<file path="config.mk">
export PLATFORM = ihp-sg13g2
export DESIGN_NAME = uart_rx_fifo
export DESIGN_NICKNAME = d
export VERILOG_FILES = /design/src/rtl/uart_pkg.sv /design/src/rtl/sync_fifo.sv /design/src/rtl/uart_rx_fifo.sv
export SDC_FILE = /design/constraint.sdc
export NUM_CORES = 1
export LEC_CHECK = 0
export ABC_AREA = 1
export BUFFER_PORTS_ARGS = -buffer_cell sg13g2_buf_2
export CAP_MARGIN = 20
export CORE_ASPECT_RATIO = 1.2
export CORE_UTILIZATION = 59
export DETAILED_ROUTE_END_ITERATION = 8
export PLACE_DENSITY = 0.85
export REMOVE_ABC_BUFFERS = 1
export SLEW_MARGIN = 25
export SYNTH_ARGS = -nofsm -noshare
export SYNTH_HDL_FRONTEND = slang
export SYNTH_SLANG_ARGS = --single-unit
</file>
<file path="constraint.sdc">
create_clock -name clk -period 1.28 [get_ports clk]
set_input_delay 0.256 -clock clk [delete_from_list [all_inputs] [get_ports clk]]
set_output_delay 0.256 -clock clk [all_outputs]
set_load 0.05 [all_outputs]
</file>
<file path="src/rtl/uart_pkg.sv">
// Shared UART definitions: frame constants, receiver state encoding, width helper.
package uart_pkg;

   localparam int unsigned DATA_BITS  = 8;
   localparam logic        IDLE_LEVEL = 1'b1;

   typedef enum logic [2:0] {
      IDLE,
      START,
      DATA,
      PARITY,
      STOP,
      WAIT_HIGH
   } rx_state_t;

   // Bit width needed to index n items; never returns 0.
   function automatic int unsigned safe_clog2(input int unsigned n);
      return (n <= 1) ? 1 : $clog2(n);
   endfunction

endpackage

</file>
<file path="src/rtl/sync_fifo.sv">
// Show-ahead synchronous FIFO; pop_data always presents the head entry.
module sync_fifo #(
   parameter  int unsigned WIDTH = 8,
   parameter  int unsigned DEPTH = 4,
   localparam int unsigned PTR_W = uart_pkg::safe_clog2(DEPTH),
   localparam int unsigned CNT_W = $clog2(DEPTH) + 1
) (
   input  logic             clk,
   input  logic             reset_n,
   input  logic             push,
   input  logic [WIDTH-1:0] push_data,
   input  logic             pop,
   output logic [WIDTH-1:0] pop_data,
   output logic             empty,
   output logic             full,
   output logic [CNT_W-1:0] count
);

   logic [WIDTH-1:0] mem [DEPTH];
   logic [PTR_W-1:0] wr_ptr;
   logic [PTR_W-1:0] rd_ptr;
   logic             do_push_c;
   logic             do_pop_c;

   // A push into a full FIFO is only taken when a pop frees the slot that cycle.
   assign do_pop_c  = pop && !empty;
   assign do_push_c = push && (!full || do_pop_c);

   assign empty    = (count == '0);
   assign full     = (count == CNT_W'(DEPTH));
   assign pop_data = mem[rd_ptr];

   always_ff @(posedge clk or negedge reset_n) begin
      if (!reset_n) begin
         wr_ptr <= '0;
         rd_ptr <= '0;
         count  <= '0;
         for (int i = 0; i < int'(DEPTH); i++) begin
            mem[i] <= '0;
         end
      end else begin
         if (do_push_c) begin
            mem[wr_ptr] <= push_data;
            wr_ptr      <= wr_ptr + 1'b1;
         end
         if (do_pop_c) begin
            rd_ptr <= rd_ptr + 1'b1;
         end
         case ({do_push_c, do_pop_c})
            2'b10:   count <= count + 1'b1;
            2'b01:   count <= count - 1'b1;
            default: count <= count;
         endcase
      end
   end

endmodule

</file>
<file path="src/rtl/uart_rx_fifo.sv">
// Oversampling UART receiver with glitch-rejecting start detection, optional parity,
// stop-bit framing check and a show-ahead receive FIFO with valid/ready output.
module uart_rx_fifo
   import uart_pkg::*;
#(
   parameter  int unsigned CLKS_PER_BIT = 8,
   parameter  bit          PARITY_EN    = 1'b0,
   parameter  bit          PARITY_ODD   = 1'b0,
   parameter  int unsigned FIFO_DEPTH   = 4,
   localparam int unsigned COUNT_W      = $clog2(FIFO_DEPTH) + 1
) (
   input  logic                 clk,
   input  logic                 reset_n,
   input  logic                 rx,
   output logic [DATA_BITS-1:0] m_data,
   output logic                 m_valid,
   input  logic                 m_ready,
   input  logic                 clr_err,
   output logic                 frame_err,
   output logic                 parity_err,
   output logic                 overrun,
   output logic                 rx_busy,
   output logic [COUNT_W-1:0]   fifo_count
);

   localparam int unsigned CNT_W = safe_clog2(CLKS_PER_BIT);
   localparam int unsigned BIT_W = safe_clog2(DATA_BITS);

   localparam logic [CNT_W-1:0] MID_CNT  = CNT_W'(CLKS_PER_BIT / 2 - 1);
   localparam logic [CNT_W-1:0] END_CNT  = CNT_W'(CLKS_PER_BIT - 1);
   localparam logic [BIT_W-1:0] LAST_BIT = BIT_W'(DATA_BITS - 1);

   logic                 rx_meta;
   logic                 rx_s;

   rx_state_t            state_q;
   rx_state_t            state_d;
   logic [CNT_W-1:0]     cnt_q;
   logic [CNT_W-1:0]     cnt_d;
   logic [BIT_W-1:0]     bit_q;
   logic [BIT_W-1:0]     bit_d;
   logic [DATA_BITS-1:0] shift_q;
   logic [DATA_BITS-1:0] shift_d;
   logic                 par_q;
   logic                 par_d;

   logic                 push_c;
   logic                 pop_c;
   logic                 frame_err_d;
   logic                 parity_err_d;
   logic                 overrun_d;
   logic                 fifo_empty;
   logic                 fifo_full;

   // Two-flop synchronizer, preset to the idle line level.
   always_ff @(posedge clk or negedge reset_n) begin
      if (!reset_n) begin
         rx_meta <= IDLE_LEVEL;
         rx_s    <= IDLE_LEVEL;
      end else begin
         rx_meta <= rx;
         rx_s    <= rx_meta;
      end
   end

   // FSM and datapath state registers.
   always_ff @(posedge clk or negedge reset_n) begin
      if (!reset_n) begin
         state_q    <= IDLE;
         cnt_q      <= '0;
         bit_q      <= '0;
         shift_q    <= '0;
         par_q      <= 1'b0;
         frame_err  <= 1'b0;
         parity_err <= 1'b0;
         overrun    <= 1'b0;
         rx_busy    <= 1'b0;
      end else begin
         state_q    <= state_d;
         cnt_q      <= cnt_d;
         bit_q      <= bit_d;
         shift_q    <= shift_d;
         par_q      <= par_d;
         frame_err  <= frame_err_d;
         parity_err <= parity_err_d;
         overrun    <= overrun_d;
         rx_busy    <= (state_d != IDLE);
      end
   end

   // Next-state logic; every sample after the start bit lands one bit period
   // after the previous one, so all are centred on the mid-bit point.
   always_comb begin
      state_d      = state_q;
      cnt_d        = cnt_q;
      bit_d        = bit_q;
      shift_d      = shift_q;
      par_d        = par_q;
      push_c       = 1'b0;
      frame_err_d  = 1'b0;
      parity_err_d = 1'b0;

      case (state_q)
         IDLE: begin
            cnt_d = '0;
            if (rx_s != IDLE_LEVEL) begin
               state_d = START;
            end
         end

         START: begin
            if (cnt_q == MID_CNT) begin
               cnt_d = '0;
               if (rx_s == IDLE_LEVEL) begin
                  state_d = IDLE;
               end else begin
                  state_d = DATA;
                  bit_d   = '0;
                  par_d   = 1'b0;
               end
            end else begin
               cnt_d = cnt_q + 1'b1;
            end
         end

         DATA: begin
            if (cnt_q == END_CNT) begin
               cnt_d   = '0;
               shift_d = {rx_s, shift_q[DATA_BITS-1:1]};
               if (bit_q == LAST_BIT) begin
                  state_d = PARITY_EN ? PARITY : STOP;
               end else begin
                  bit_d = bit_q + 1'b1;
               end
            end else begin
               cnt_d = cnt_q + 1'b1;
            end
         end

         PARITY: begin
            if (cnt_q == END_CNT) begin
               cnt_d   = '0;
               par_d   = (^shift_q) ^ rx_s ^ PARITY_ODD;
               state_d = STOP;
            end else begin
               cnt_d = cnt_q + 1'b1;
            end
         end

         STOP: begin
            if (cnt_q == END_CNT) begin
               cnt_d = '0;
               if (rx_s == IDLE_LEVEL) begin
                  push_c       = 1'b1;
                  parity_err_d = par_q;
                  state_d      = IDLE;
               end else begin
                  frame_err_d = 1'b1;
                  state_d     = WAIT_HIGH;
               end
            end else begin
               cnt_d = cnt_q + 1'b1;
            end
         end

         WAIT_HIGH: begin
            cnt_d = '0;
            if (rx_s == IDLE_LEVEL) begin
               state_d = IDLE;
            end
         end

         default: begin
            state_d = IDLE;
            cnt_d   = '0;
         end
      endcase
   end

   // Sticky overrun: a dropped byte outranks a coincident clear.
   always_comb begin
      overrun_d = overrun;
      if (clr_err) begin
         overrun_d = 1'b0;
      end
      if (push_c && fifo_full && !pop_c) begin
         overrun_d = 1'b1;
      end
   end

   assign pop_c   = m_valid && m_ready;
   assign m_valid = !fifo_empty;

   sync_fifo #(
      .WIDTH (DATA_BITS),
      .DEPTH (FIFO_DEPTH)
   ) u_fifo (
      .clk       (clk),
      .reset_n   (reset_n),
      .push      (push_c),
      .push_data (shift_q),
      .pop       (pop_c),
      .pop_data  (m_data),
      .empty     (fifo_empty),
      .full      (fifo_full),
      .count     (fifo_count)
   );

endmodule

</file>
Word level (Yosys, flattened, before mapping)
Index checks and enable logic that the tools add are counted.
{"block": "totals", "rom_bits": 0, "ram_bits": 0, "word_cells": 107, "latch_bits": 0, "output_inout_bits": 16, "ff_bits": 63, "mem_count": 0, "in_bits": 5}
{"block": "op_classes", "shifts": 0, "n_reduce_logical": 22, "bitwise_logic": 3, "addsub": 6, "mul": 0, "eq_ne": 16, "n_div": 0, "n_lt_le_gt_ge": 3, "muxes": 39}
{"op": "$mux W3", "n": 14}
{"op": "$bwmux W32", "n": 1}
{"op": "$mux W8", "n": 3}
{"op": "$pmux W3 S2", "n": 3}
{"op": "$pmux W3 S6", "n": 1}
{"op": "$bmux W8 S2", "n": 1}
{"op": "$demux W8 S2", "n": 1}
{"op": "$eq A3 B3 Y1 const B", "n": 5}
{"op": "$mux W1", "n": 13}
{"op": "$ne A2 B2 Y1 const B", "n": 5}
{"op": "$add A3 B1 Y3 const B", "n": 3}
{"op": "$eq A3 B2 Y1 const B", "n": 3}
{"op": "$reduce_bool A2 Y1", "n": 4}
{"op": "$reduce_xor A8 Y1", "n": 1}
{"op": "$ge A3 B3 Y1 const B", "n": 2}
{"op": "$logic_and A1 B1 Y1", "n": 6}
{"op": "$logic_not A3 Y1", "n": 2}
{"op": "$not A2 Y3", "n": 2}
{"op": "$reduce_and A5 Y1", "n": 1}
{"op": "$add A2 B1 Y2 const B", "n": 2}
{"op": "$eq A3 B1 Y1 const B", "n": 1}
{"op": "$logic_not A1 Y1", "n": 3}
{"op": "$lt A3 B1 Y1 const B", "n": 1}
{"op": "$reduce_and A3 Y1", "n": 1}
{"op": "10 further kinds", "n": 10}

Depth between registers and ports, before layout
Gate-level depths: netlist of the first run.
{"block": "depth", "word_depth": 8, "ltp_mapped": 11, "depth_no_buf": 11}

By module
A second synthesis of the first run with hierarchy kept.
{"block": "unflattened", "cells_unflattened": 339, "area_unflattened_um2": 5511.8}
{"mod": "sync_fifo", "area_each_um2": 3360.0, "seq_area_each_um2": 1910.6, "cells_each": 203, "n_inst": 1}
{"mod": "uart_rx_fifo", "area_each_um2": 2151.8, "seq_area_each_um2": 1175.7, "cells_each": 136, "n_inst": 1}

Least setup slack after synthesis of the first run
OpenSTA, ideal clock, no wires.
{"block": "synth_timing", "path_type": "register to register", "from": "reg u_fifo.count[0]", "to": "reg u_fifo.count[2]", "path_buffers": 0, "required_ns": 1.148, "period_less_slack_ns": 1.348, "arrival_time_ns": 1.216, "setup_ns": 0.132, "slack_ns": -0.068, "path_stages_with_launch": 9, "cell_sequence": "dfrbpq_1 nor2_1 nand2b_1 nand2_1 inv_1 nand2_1 inv_1 a21oi_1 xnor2_1"}
{"block": "synth_between", "elab_chain_len": 8, "elab_cells_between_ends": 14, "classes_between": "add/sub (2); eq/ne (3); mux (1); reduce/logical (8)"}
{"item": "start: declaration", "line": "sync_fifo.sv:16", "rtl": "output logic [CNT_W-1:0] count"}
{"item": "start signal: assignment", "line": "sync_fifo.sv:50", "rtl": "2'b10: count <= count + 1'b1;"}
{"item": "start signal: assignment", "line": "sync_fifo.sv:51", "rtl": "2'b01: count <= count - 1'b1;"}
{"item": "start signal: assignment", "line": "sync_fifo.sv:52", "rtl": "default: count <= count;"}
{"item": "$logic_not A3 Y1 *", "line": "sync_fifo.sv:29", "rtl": "assign empty = (count == '0);"}
{"item": "$logic_not A1 Y1 *", "line": "uart_rx_fifo.sv:192", "rtl": "assign m_valid = !fifo_empty;"}
{"item": "net m_valid", "line": "uart_rx_fifo.sv:16", "rtl": "output logic m_valid,"}
{"item": "$logic_and A1 B1 Y1", "line": "uart_rx_fifo.sv:191", "rtl": "assign pop_c = m_valid && m_ready;"}
{"item": "$logic_and A1 B1 Y1 *", "line": "sync_fifo.sv:26", "rtl": "assign do_pop_c = pop && !empty;"}
{"item": "$logic_or A1 B1 Y1", "line": "sync_fifo.sv:27", "rtl": "assign do_push_c = push && (!full || do_pop_c);"}
{"item": "$logic_and A1 B1 Y1", "line": "sync_fifo.sv:27"}
{"item": "$eq A2 B1 Y1 / $eq A2 B2 Y1 (equally long branches)", "line": "sync_fifo.sv:49", "rtl": "case ({do_push_c, do_pop_c})"}
{"item": "$pmux W3 S2 / $reduce_bool A2 Y1 (equally long branches)"}
Mark *: on every way through the listed nets, which the timed path passes. The rest lies on a longest branch.
A chain may end at the register's enable or synchronous reset.

Worst setup path after layout of the first run
{"block": "layout_timing", "from": "reg u_fifo.rd_ptr[0]", "to": "out m_data[7]"}
{"block": "layout_between", "elab_chain_len": 4}
{"item": "start: declaration", "line": "sync_fifo.sv:21", "rtl": "logic [PTR_W-1:0] rd_ptr;"}
{"item": "start signal: assignment", "line": "sync_fifo.sv:47", "rtl": "rd_ptr <= rd_ptr + 1'b1;"}
{"item": "$not A2 Y3 (implied by the code)", "line": "sync_fifo.sv:31", "rtl": "assign pop_data = mem[rd_ptr];"}
{"item": "$bmux W8 S2", "line": "sync_fifo.sv:31"}
{"item": "$mux W8 (implied by the code) (2 in a row)", "line": "sync_fifo.sv:31"}
{"item": "end: declaration", "line": "uart_rx_fifo.sv:15", "rtl": "output logic [DATA_BITS-1:0] m_data,"}
No other way between the ends. The select of a mux whose other input is x is not followed.

==> results of run 1 <==
-- final cells by class --
cell class | instances | area, µm² | share of cell area
clock inverter | 1 | 5.44 | 0.000832
timing repair buffer | 65 | 780 | 0.119
multi-input combinational | 225 | 2080 | 0.318
sequential | 63 | 3090 | 0.473
inverter | 32 | 187 | 0.0286
clock buffer | 17 | 392 | 0.0599
-- power breakdown --
group | internal (W) | switching, W
Clock | 0.000941 | 0.000516
Sequential | 0.00307 | 0.000182
Combinational | 0.000895 | 0.00118
-- per-stage QoR --
stage / worst slack (ns) / util / cells
final: -0.000591 / 0.738 / 403
after global routing: -0.0914 / 0.738 / 403
after CTS: 0.000925 / 0.715 / 395
after detailed placement: 0.0399 / 0.649 / 377
after global placement: 0.0852 / 0.649 / 377
after floorplan: -0.0675 / - / 320
-- metal layers --
layer   track usage  up-vias  wire [µm]
Metal3        0.111       84       3440
Metal5            0        -         22
Metal2        0.211     1090       5140
Metal1            -     1285          -
Metal4      0.00107        3        549
-- flip-flops by register name (all words and copies together), names as in the netlist --
register       flops
rx_s               1
rx_busy            1
state_q            3
shift_q            8
par_q              1
bit_q              3
u_fifo.mem        32
u_fifo.rd_ptr      2
parity_err         1
u_fifo.count       3
frame_err          1
cnt_q              3
rx_meta            1
overrun            1
u_fifo.wr_ptr      2
-- timing repair --
action | CTS | global route
endpoints found under the hold margin | 0 | 1
setup buffers | 0 | 7
gates cloned | 0 | 0
pin swaps | 5 | 12
setup endpoints to repair | 8 | 44
gates resized for setup | 32 | 28
hold buffers | 0 | 1
-- layout by cell type (no fill, tap or decap) --
cell type,synthesis,routed
xnor2_1,13,13
nor3_1,4,4
nand3_1,10,10
o21ai_1,45,45
inv_1,31,30
nor4_1,1,1
nand2_2,5,18
dfrbpq_1,63,59
and2_2,1,1
nor2_1,19,16
a22oi_1,9,9
nand2b_1,3,3
buf_1,5,24
a21oi_2,0,3
nor2b_2,2,2
inv_2,0,1
buf_4,0,4
nand4_1,1,1
nor2_2,1,4
a21oi_1,22,19
dfrbpq_2,0,4
nand3b_1,1,1
buf_16,0,1
buf_2,4,24
buf_8,2,28
dlygate4sd3_1,0,1
xor2_1,4,4
inv_4,1,2
nor3_2,2,2
nand2_1,82,69
-- path summary, 6_finish.rpt --
path | from | end | slack (ns)
min in group asynchronous | reset_n | u_fifo.mem[21] | 0.19
min reg2reg | rx_meta | rx_s | 0.19
min | clr_err | overrun | 0.11
max | u_fifo.rd_ptr[0] | m_data[7] | -0.0006
max in group asynchronous | reset_n | u_fifo.mem[12] | 0.74
max reg2reg | state_q[0] | u_fifo.mem[10] | 0.07
-- cell families (layout without fill, tap and decap cells) --
kind of cell,after synthesis,count (layout)
buffers and inverters,43,115
DFF,63,63
and+or+nand+nor,132,132
xor gates and xnor gates,17,17
AOI/OAI and AO/OA,76,76
-- worst max-delay path, stage by stage (launching register included) --
cell and delay (ns):
dfrbpq_2 0.24, inv_4 0.07, buf_16 0.09, nand2_2 0.04, a22oi_1 0.12, buf_8 0.13
==> out/results.ini, run 1 <==
[sta]
setup_viol = 1
setup_ws_ns = -0.000591
rsz0062_at_grt = true
clock.fmax_mhz = 781
fin_skew_ns = 0.00576
period_needed_ns = 1.28
fin_tns_setup_ns = -0.000591
whs_ns = 0.109
period_share = 1.00
slew_headroom = 0.892
finalMaxSlewViolations = 0
hold_violations = 0
worst_slew_pin_slew_ns = 0.272
drv_fanout = 1

[synth]
synth.area.top_cells = dfrbpq_1 57%, nand2_1 11%, o21ai_1 7.6%
synth_area_um2 = 5390
yosys-top-cells-count = 82 x nand2_1, 63 x dfrbpq_1, 45 x o21ai_1
ys_warn_count = 1
yosysTopAreaCell = dfrbpq_1
avgSynthCellArea_um2 = 16.3
yosys.area_share.simple = 0.196
synth_seq_area_share = 0.572
syn_inst = 331
synth-compound-area-share = 0.131
synth_seq_cells = 63
synth_top_cell_area_share = 0.572
synth-main-ff-cell = dfrbpq_1
synth_most_common_cell = nand2_1
synthMuxAreaShare = 0
synth_comb_area_leader = simple AND/OR/NAND/NOR gates
synth.distinct_cells = 24
synth_xor_area_frac = 0.0457

[cts]
cts_tree = built
cts_root_buffer = buf_4
cts.path.max_buffers = 2
htreeDepth = 4
insertion_delay_ns = 0.33
clock-sinks = 63
worst_setup_hold_path_clk_slew_ns = 0.03
cts_made_buffers = 17

[global_routing]
overflow = 0
antenna_found_initial = 0
grtUsageTotal = 0.0783
grt_pass1_vias = 2302
grt_max_degree = 17
grt_pass1_wl_um = 14600

[placement]
place_area_um2 = 5750
dpl.hpwl_um = 6740
io_buffers = 20
place.gp.congestion = 0.465

[outcome]
violations = max-fanout violations, negative setup slack
status = finished with violations

[die]
core_area_um2 = 8870
dieArea_um2 = 17100
io_pins = 21
fp.dieW_um = 122
tap_cells = 0
fp-row-count = 27
fp.dieH_um = 140
initial_core_util = 0.608

[final_layout]
antenna-diode-count = 0
drive_gt1_frac = 0.233
syn2layout_area_growth_pct = 21.3
final_area_um2 = 6540
nFillCells = 379
nets = 409

[setup_path]
crit_type = reg2out
crit_path_end_kind = output port
arrival_ns = 1.02
critPathRequiredTime_ns = 1.02
start_kind = flop
ff2ff_path_depth = 6
crit_fanout = 8

[min_path]
hold_depth = 3
hold_path.class = in2reg

[detailed_routing]
ant_nets = 0
wl_per_cell_um = 22.7
wl_um = 9150
num_vias = 2462
drt_iter0_markers = 199
first_pass_iters = 4
drc = 0
viasPerCell = 6.11

[pwr]
finalPower_w = 0.00678
p_per_area_nw_per_um2 = 1040
vdd_drop_max_mv = 11.1
p_leak_nw = 193

[run]
maxCapViolCount = 0

Note: power is estimated with default switching activity, not from simulation.
==> run 2: changes to the inputs <==
- SETUP_SLACK_MARGIN: unset -> 0.15
- TNS_END_PERCENT: unset -> 100
==> run 2 against run 1 <==
Against the previous run: cell area grew 6.7%; register-to-register slack got worse by 0.05 ns; clock power hardly changed; clock skew fell by 0.0023 ns; core utilization is 4.9 points higher; critical path type unchanged; the run still ends with max-fanout violations, negative setup slack unresolved; sequential share of layout area down 2.8 points; non-clock buffer count up 17; combinational power up 8%.
==> out/results.ini, run 2 (synthesized netlist as in run 1, its figures left out) <==
[final_layout]
regMostFlops = u_fifo.mem
instances_no_fill = 420
final_common_cell = dfrbpq_1
nFillCells = 326
drive_gt1_frac = 0.333
nets = 426
syn2layout_area_growth_pct = 29.3
largest_register_ffs = 32
final_cell_mix = 55 x dfrbpq_1, 54 x nand2_1, 45 x o21ai_1, 40 x buf_8, 33 x nand2_2
reg_top3 = u_fifo.mem x32, shift_q x8
antenna-diode-count = 0

[setup_path]
slowest_stage = dfrbpq_2
cp_top_family = flip-flops
crit_path_end_kind = output port
crit_type = reg2out
arrival_ns = 1.05
worstPathCellList = buf_8, a21oi_1, a22oi_1, buf_8
critPathRequiredTime_ns = 1.02
crit_fanout = 8
cp_common_cell = buf_8
path_buf_inv = 2
slowest_delay_ns = 0.26
start_kind = flop

[cts]
cts_made_buffers = 17
cts_root_buffer = buf_4
insertion_delay_ns = 0.33
cts_tree = built
worst_setup_hold_path_clk_slew_ns = 0.03
htreeDepth = 4
clock-sinks = 63
cts.path.max_buffers = 2

[global_routing]
grt_max_degree = 17
antenna_found_initial = 0
grt_pass1_vias = 2359
overflow = 0
grt_pass1_wl_um = 15100
grtUsageTotal = 0.0813

[sta]
hold_violations = 0
worst_slew_pin_slew_ns = 0.234
clock.fmax_mhz = 765
setup_viol = 8
whs_ns = 0.109
finalMaxSlewViolations = 0
rsz0062_at_grt = true
fin_skew_ns = 0.00346
period_share = 1.02
setup_ws_ns = -0.0268
slew_headroom = 0.907
drv_fanout = 1
period_needed_ns = 1.31

[die]
initial_core_util = 0.608
io_pins = 21
dieArea_um2 = 17100
fp-row-count = 27
fp.dieW_um = 122
tap_cells = 0
core_area_um2 = 8870
fp.dieH_um = 140

[placement]
io_buffers = 20
place.gp.congestion = 0.465
dpl.hpwl_um = 6740
dp.cells = 377

[pwr]
power_frac_clock = 0.211
p_switching_w = 0.00198
switching_share = 0.284
finalPower_w = 0.00697
vdd_drop_max_mv = 12.2
p_per_area_nw_per_um2 = 999
seqPwrFrac = 0.466
comb_power_share = 0.322
p_leak_nw = 182
internal_power_w = 0.00499

[detailed_routing]
drc = 0
ant_nets = 0
viasPerCell = 6.25
num_vias = 2626
wl_per_cell_um = 24.9
first_pass_iters = 4
drt_iter0_markers = 190
wl_um = 10400

[min_path]
hold_path.class = in2reg

[outcome]
violations = max-fanout violations, negative setup slack
status = finished with violations

[run]
maxCapViolCount = 0

## run 2: cell count changes in the layout (fill, tap and decap cells not counted), sizes merged
| cell | change |
|---|---|
| buf | +17 |
## run 2: what timing repair did
action	4_1_cts	5_1_grt
pin swaps	9	14
setup buffers	13	11
setup endpoints to repair	48	54
hold endpoints to repair	0	1
resized for setup	54	63
hold buffers	0	1
## run 2: metal layers
| layer | wire (µm) | GRT usage | up-vias |
|---|---|---|---|
| Metal1 | - | - | 1319 |
| Metal2 | 6000 | 0.224 | 1210 |
| Metal3 | 3870 | 0.111 | 97 |
| Metal4 | 577 | 0.00107 | 0 |
| Metal5 | 0 | 0 | - |
## run 2: worst min-delay path, delay by kind of cell
| kind | cells | cell delay [ns] |
|---|---|---|
| and+or+nand+nor | 1 | 0.06 |
| buffers and inverters | 1 | 0.05 |
| AOI/OAI and AO/OA | 1 | 0.04 |
## run 2: final cells by class
| type | count | area, µm² | area share |
|---|---|---|---|
| flip-flops and latches | 63 | 3100 | 0.444 |
| multi-input cells | 225 | 2190 | 0.313 |
| repair buffers | 82 | 1100 | 0.157 |
| clock buffers | 17 | 392 | 0.0562 |
| inverters | 32 | 194 | 0.0278 |
| clock inverters | 1 | 5.44 | 0.000780 |
## run 2: worst paths after layout
| kind | from | to | slack, ns | depth (start not counted) |
|---|---|---|---|---|
| min in group asynchronous | reset_n | u_fifo.mem[21] | 0.18 | 1 |
| worst max register to register | cnt_q[1] | u_fifo.mem[22] | 0.02 | 10 |
| worst min-delay path | clr_err | overrun | 0.11 | 3 |
| max in group asynchronous | reset_n | u_fifo.rd_ptr[1] | 0.74 | 3 |
| worst max-delay path | u_fifo.rd_ptr[0] | m_data[3] | -0.03 | 4 |
| worst min register to register | rx_meta | rx_s | 0.19 | 0 |
## run 2: stage by stage
| stage | instance area, µm² | setup WS, ns | util | setup TNS, ns |
|---|---|---|---|---|
| finish | 6980 | -0.0268 | 0.787 | -0.102 |
| global route | 6980 | -0.115 | 0.787 | -0.735 |
| CTS | 6520 | 0.00216 | 0.735 | 0 |
| detailed placement | 5750 | 0.0399 | 0.649 | 0 |
| global placement | 5750 | 0.0852 | 0.649 | 0 |
| floorplan | 5270 | -0.0675 | - | -0.982 |
## run 2: power groups by stage
stage / registers, W / logic [W] / clock network [W]
after detailed placement: 0.00324 / 0.00157 / 0
after global routing: 0.00327 / 0.00243 / 0.00158
after global placement: 0.00323 / 0.00152 / 0
after CTS: 0.00324 / 0.00203 / 0.00149
after floorplan: 0.00332 / 0.000995 / 0
final: 0.00325 / 0.00225 / 0.00147
==> run 3: changes to the inputs <==
- CELL_PAD_IN_SITES_DETAIL_PLACEMENT: unset -> 1
- CELL_PAD_IN_SITES_GLOBAL_PLACEMENT: unset -> 1
- CORE_UTILIZATION: 59 -> 48
- PLACE_DENSITY: 0.85 -> 0.86
==> run 3 against run 2 <==
Against the previous run: the flow still finishes with violations (max-fanout violations, negative setup slack); sequential power hardly changed; global-route usage increased by 0.20 points; total power rose by 2.9%; sequential cell count is the same; via count increased by 4.2%; fmax is 2.0% lower; highest routed layer is now Metal5.
==> out/results.ini, run 3 (synthesized netlist as in run 1, its figures left out) <==
[die]
io_pins = 21
initial_core_util = 0.493
dieArea_um2 = 19900
fp.dieW_um = 132
fp-row-count = 30
fp.dieH_um = 151
core_area_um2 = 10900
tap_cells = 0

[final_layout]
largest_register_ffs = 32
final_common_cell = nand2_1
regMostFlops = u_fifo.mem
antenna-diode-count = 0
nets = 438
final_area_um2 = 7020
final_cell_mix = 56 x nand2_1, 54 x dfrbpq_1, 45 x o21ai_1, 42 x buf_8, 42 x buf_1
reg_top3 = u_fifo.mem x32, shift_q x8
nFillCells = 702
syn2layout_area_growth_pct = 30.2
drive_gt1_frac = 0.313

[sta]
worst_slew_pin_slew_ns = 0.275
slew_headroom = 0.891
setup_ws_ns = -0.0531
hold_violations = 0
fin_tns_setup_ns = -0.172
period_share = 1.04
drv_fanout = 1
clock.fmax_mhz = 750
rsz0062_at_grt = true
period_needed_ns = 1.33
finalMaxSlewViolations = 0
setup_viol = 7
fin_skew_ns = 0.00356

[cts]
cts_tree = built
worst_setup_hold_path_clk_slew_ns = 0.03
clock-sinks = 63
htreeDepth = 4
cts_made_buffers = 17
cts.path.max_buffers = 2
cts_root_buffer = buf_4
insertion_delay_ns = 0.33

[pwr]
internal_power_w = 0.00500
vdd_drop_max_mv = 8.55
p_switching_w = 0.00217
power_frac_clock = 0.206
comb_power_share = 0.338
p_leak_nw = 247
seqPwrFrac = 0.455
p_per_area_nw_per_um2 = 1020
switching_share = 0.303

[min_path]
hold_path.class = in2reg

[setup_path]
crit_path_end_kind = output port
critPathRequiredTime_ns = 1.02
crit_type = reg2out
arrival_ns = 1.08
crit_fanout = 4
start_kind = flop

[detailed_routing]
first_pass_iters = 4
viasPerCell = 6.33
wl_per_cell_um = 29.8
wl_um = 12900
drc = 0
ant_nets = 0
num_vias = 2736
drt_iter0_markers = 193

[placement]
dpl.hpwl_um = 7270
place.gp.congestion = 0.462
io_buffers = 20
place_area_um2 = 5770

[global_routing]
grt_max_degree = 17
antenna_found_initial = 0
grt_pass1_vias = 2707
grt_pass1_wl_um = 17800
overflow = 0
grtUsageTotal = 0.0833

[outcome]
status = finished with violations
violations = max-fanout violations, negative setup slack

[run]
maxCapViolCount = 0

-- run 3: changes by cell type in the layout (fill, tap and decap cells not counted), moves of 2 or more --
cell	change
buf_1	+15
buf_2	-3
a21oi_1	+2
a21oi_2	-2
buf_8	+2
nand2_1	+2
nand2_2	-2
-- run 3: path summary, 6_finish.rpt --
| check | start | to | slack, ns | cells after the start |
|---|---|---|---|---|
| worst max-delay path | u_fifo.rd_ptr[0] | m_data[6] | -0.05 | 4 |
| worst min-delay path | rx | rx_meta | 0.03 | 2 |
| worst max register to register | state_q[0] | par_q | 0.05 | 10 |
| worst min register to register | rx_meta | rx_s | 0.20 | 0 |
| max in group asynchronous | reset_n | u_fifo.mem[21] | 0.73 | 3 |
| min in group asynchronous | reset_n | u_fifo.wr_ptr[0] | 0.26 | 2 |
-- run 3: layout make-up --
| class | count | area (µm²) | area share |
|---|---|---|---|
| inverter | 32 | 196 | 0.0279 |
| clock inverter | 1 | 5.44 | 0.000775 |
| sequential | 63 | 3100 | 0.442 |
| clock buffer | 17 | 392 | 0.0558 |
| multi-input combinational | 225 | 2160 | 0.308 |
| timing repair buffer | 94 | 1160 | 0.166 |
-- run 3: critical path, stage by stage, from the launching register on --
cell and delay [ns]:
dfrbpq_2 0.25, buf_2 0.13, a21oi_1 0.09, a22oi_1 0.14, buf_8 0.13
-- run 3: per-stage QoR --
stage | setup WS [ns] | cells | util | total power (W) | hold WS [ns]
global placement | 0.106 | 378 | 0.527 | 0.00479 | 0.187
finish | -0.0531 | 432 | 0.642 | 0.00718 | 0.0315
global route | -0.116 | 432 | 0.642 | 0.00749 | 0.0107
floorplan | -0.0675 | 320 | - | 0.00431 | 0.184
detailed placement | -0.00217 | 378 | 0.527 | 0.00486 | 0.194
CTS | -0.0142 | 417 | 0.608 | 0.00686 | 0.0207
-- run 3: routing by layer --
| layer | track usage | vias to the layer above | wire length (µm) |
|---|---|---|---|
| Metal2 | 0.242 | 1307 | 7320 |
| Metal1 | - | 1339 | - |
| Metal5 | 0 | - | 11 |
| Metal3 | 0.110 | 88 | 4650 |
| Metal4 | 0.00221 | 2 | 882 |
-- run 3: power by group through the flow --
stage	Clock, W	Combinational (W)	Sequential [W]
floorplan	0	0.000995	0.00332
global placement	0	0.00157	0.00322
detailed placement	0	0.00162	0.00324
CTS	0.00150	0.00212	0.00325
global route	0.00160	0.00259	0.00329
finish	0.00148	0.00243	0.00327
-- run 3: what timing repair did --
action,in CTS,in global routing
setup endpoints to repair,44,56
hold buffers,0,0
pin swaps,11,15
setup buffers,21,15
resized for setup,61,59
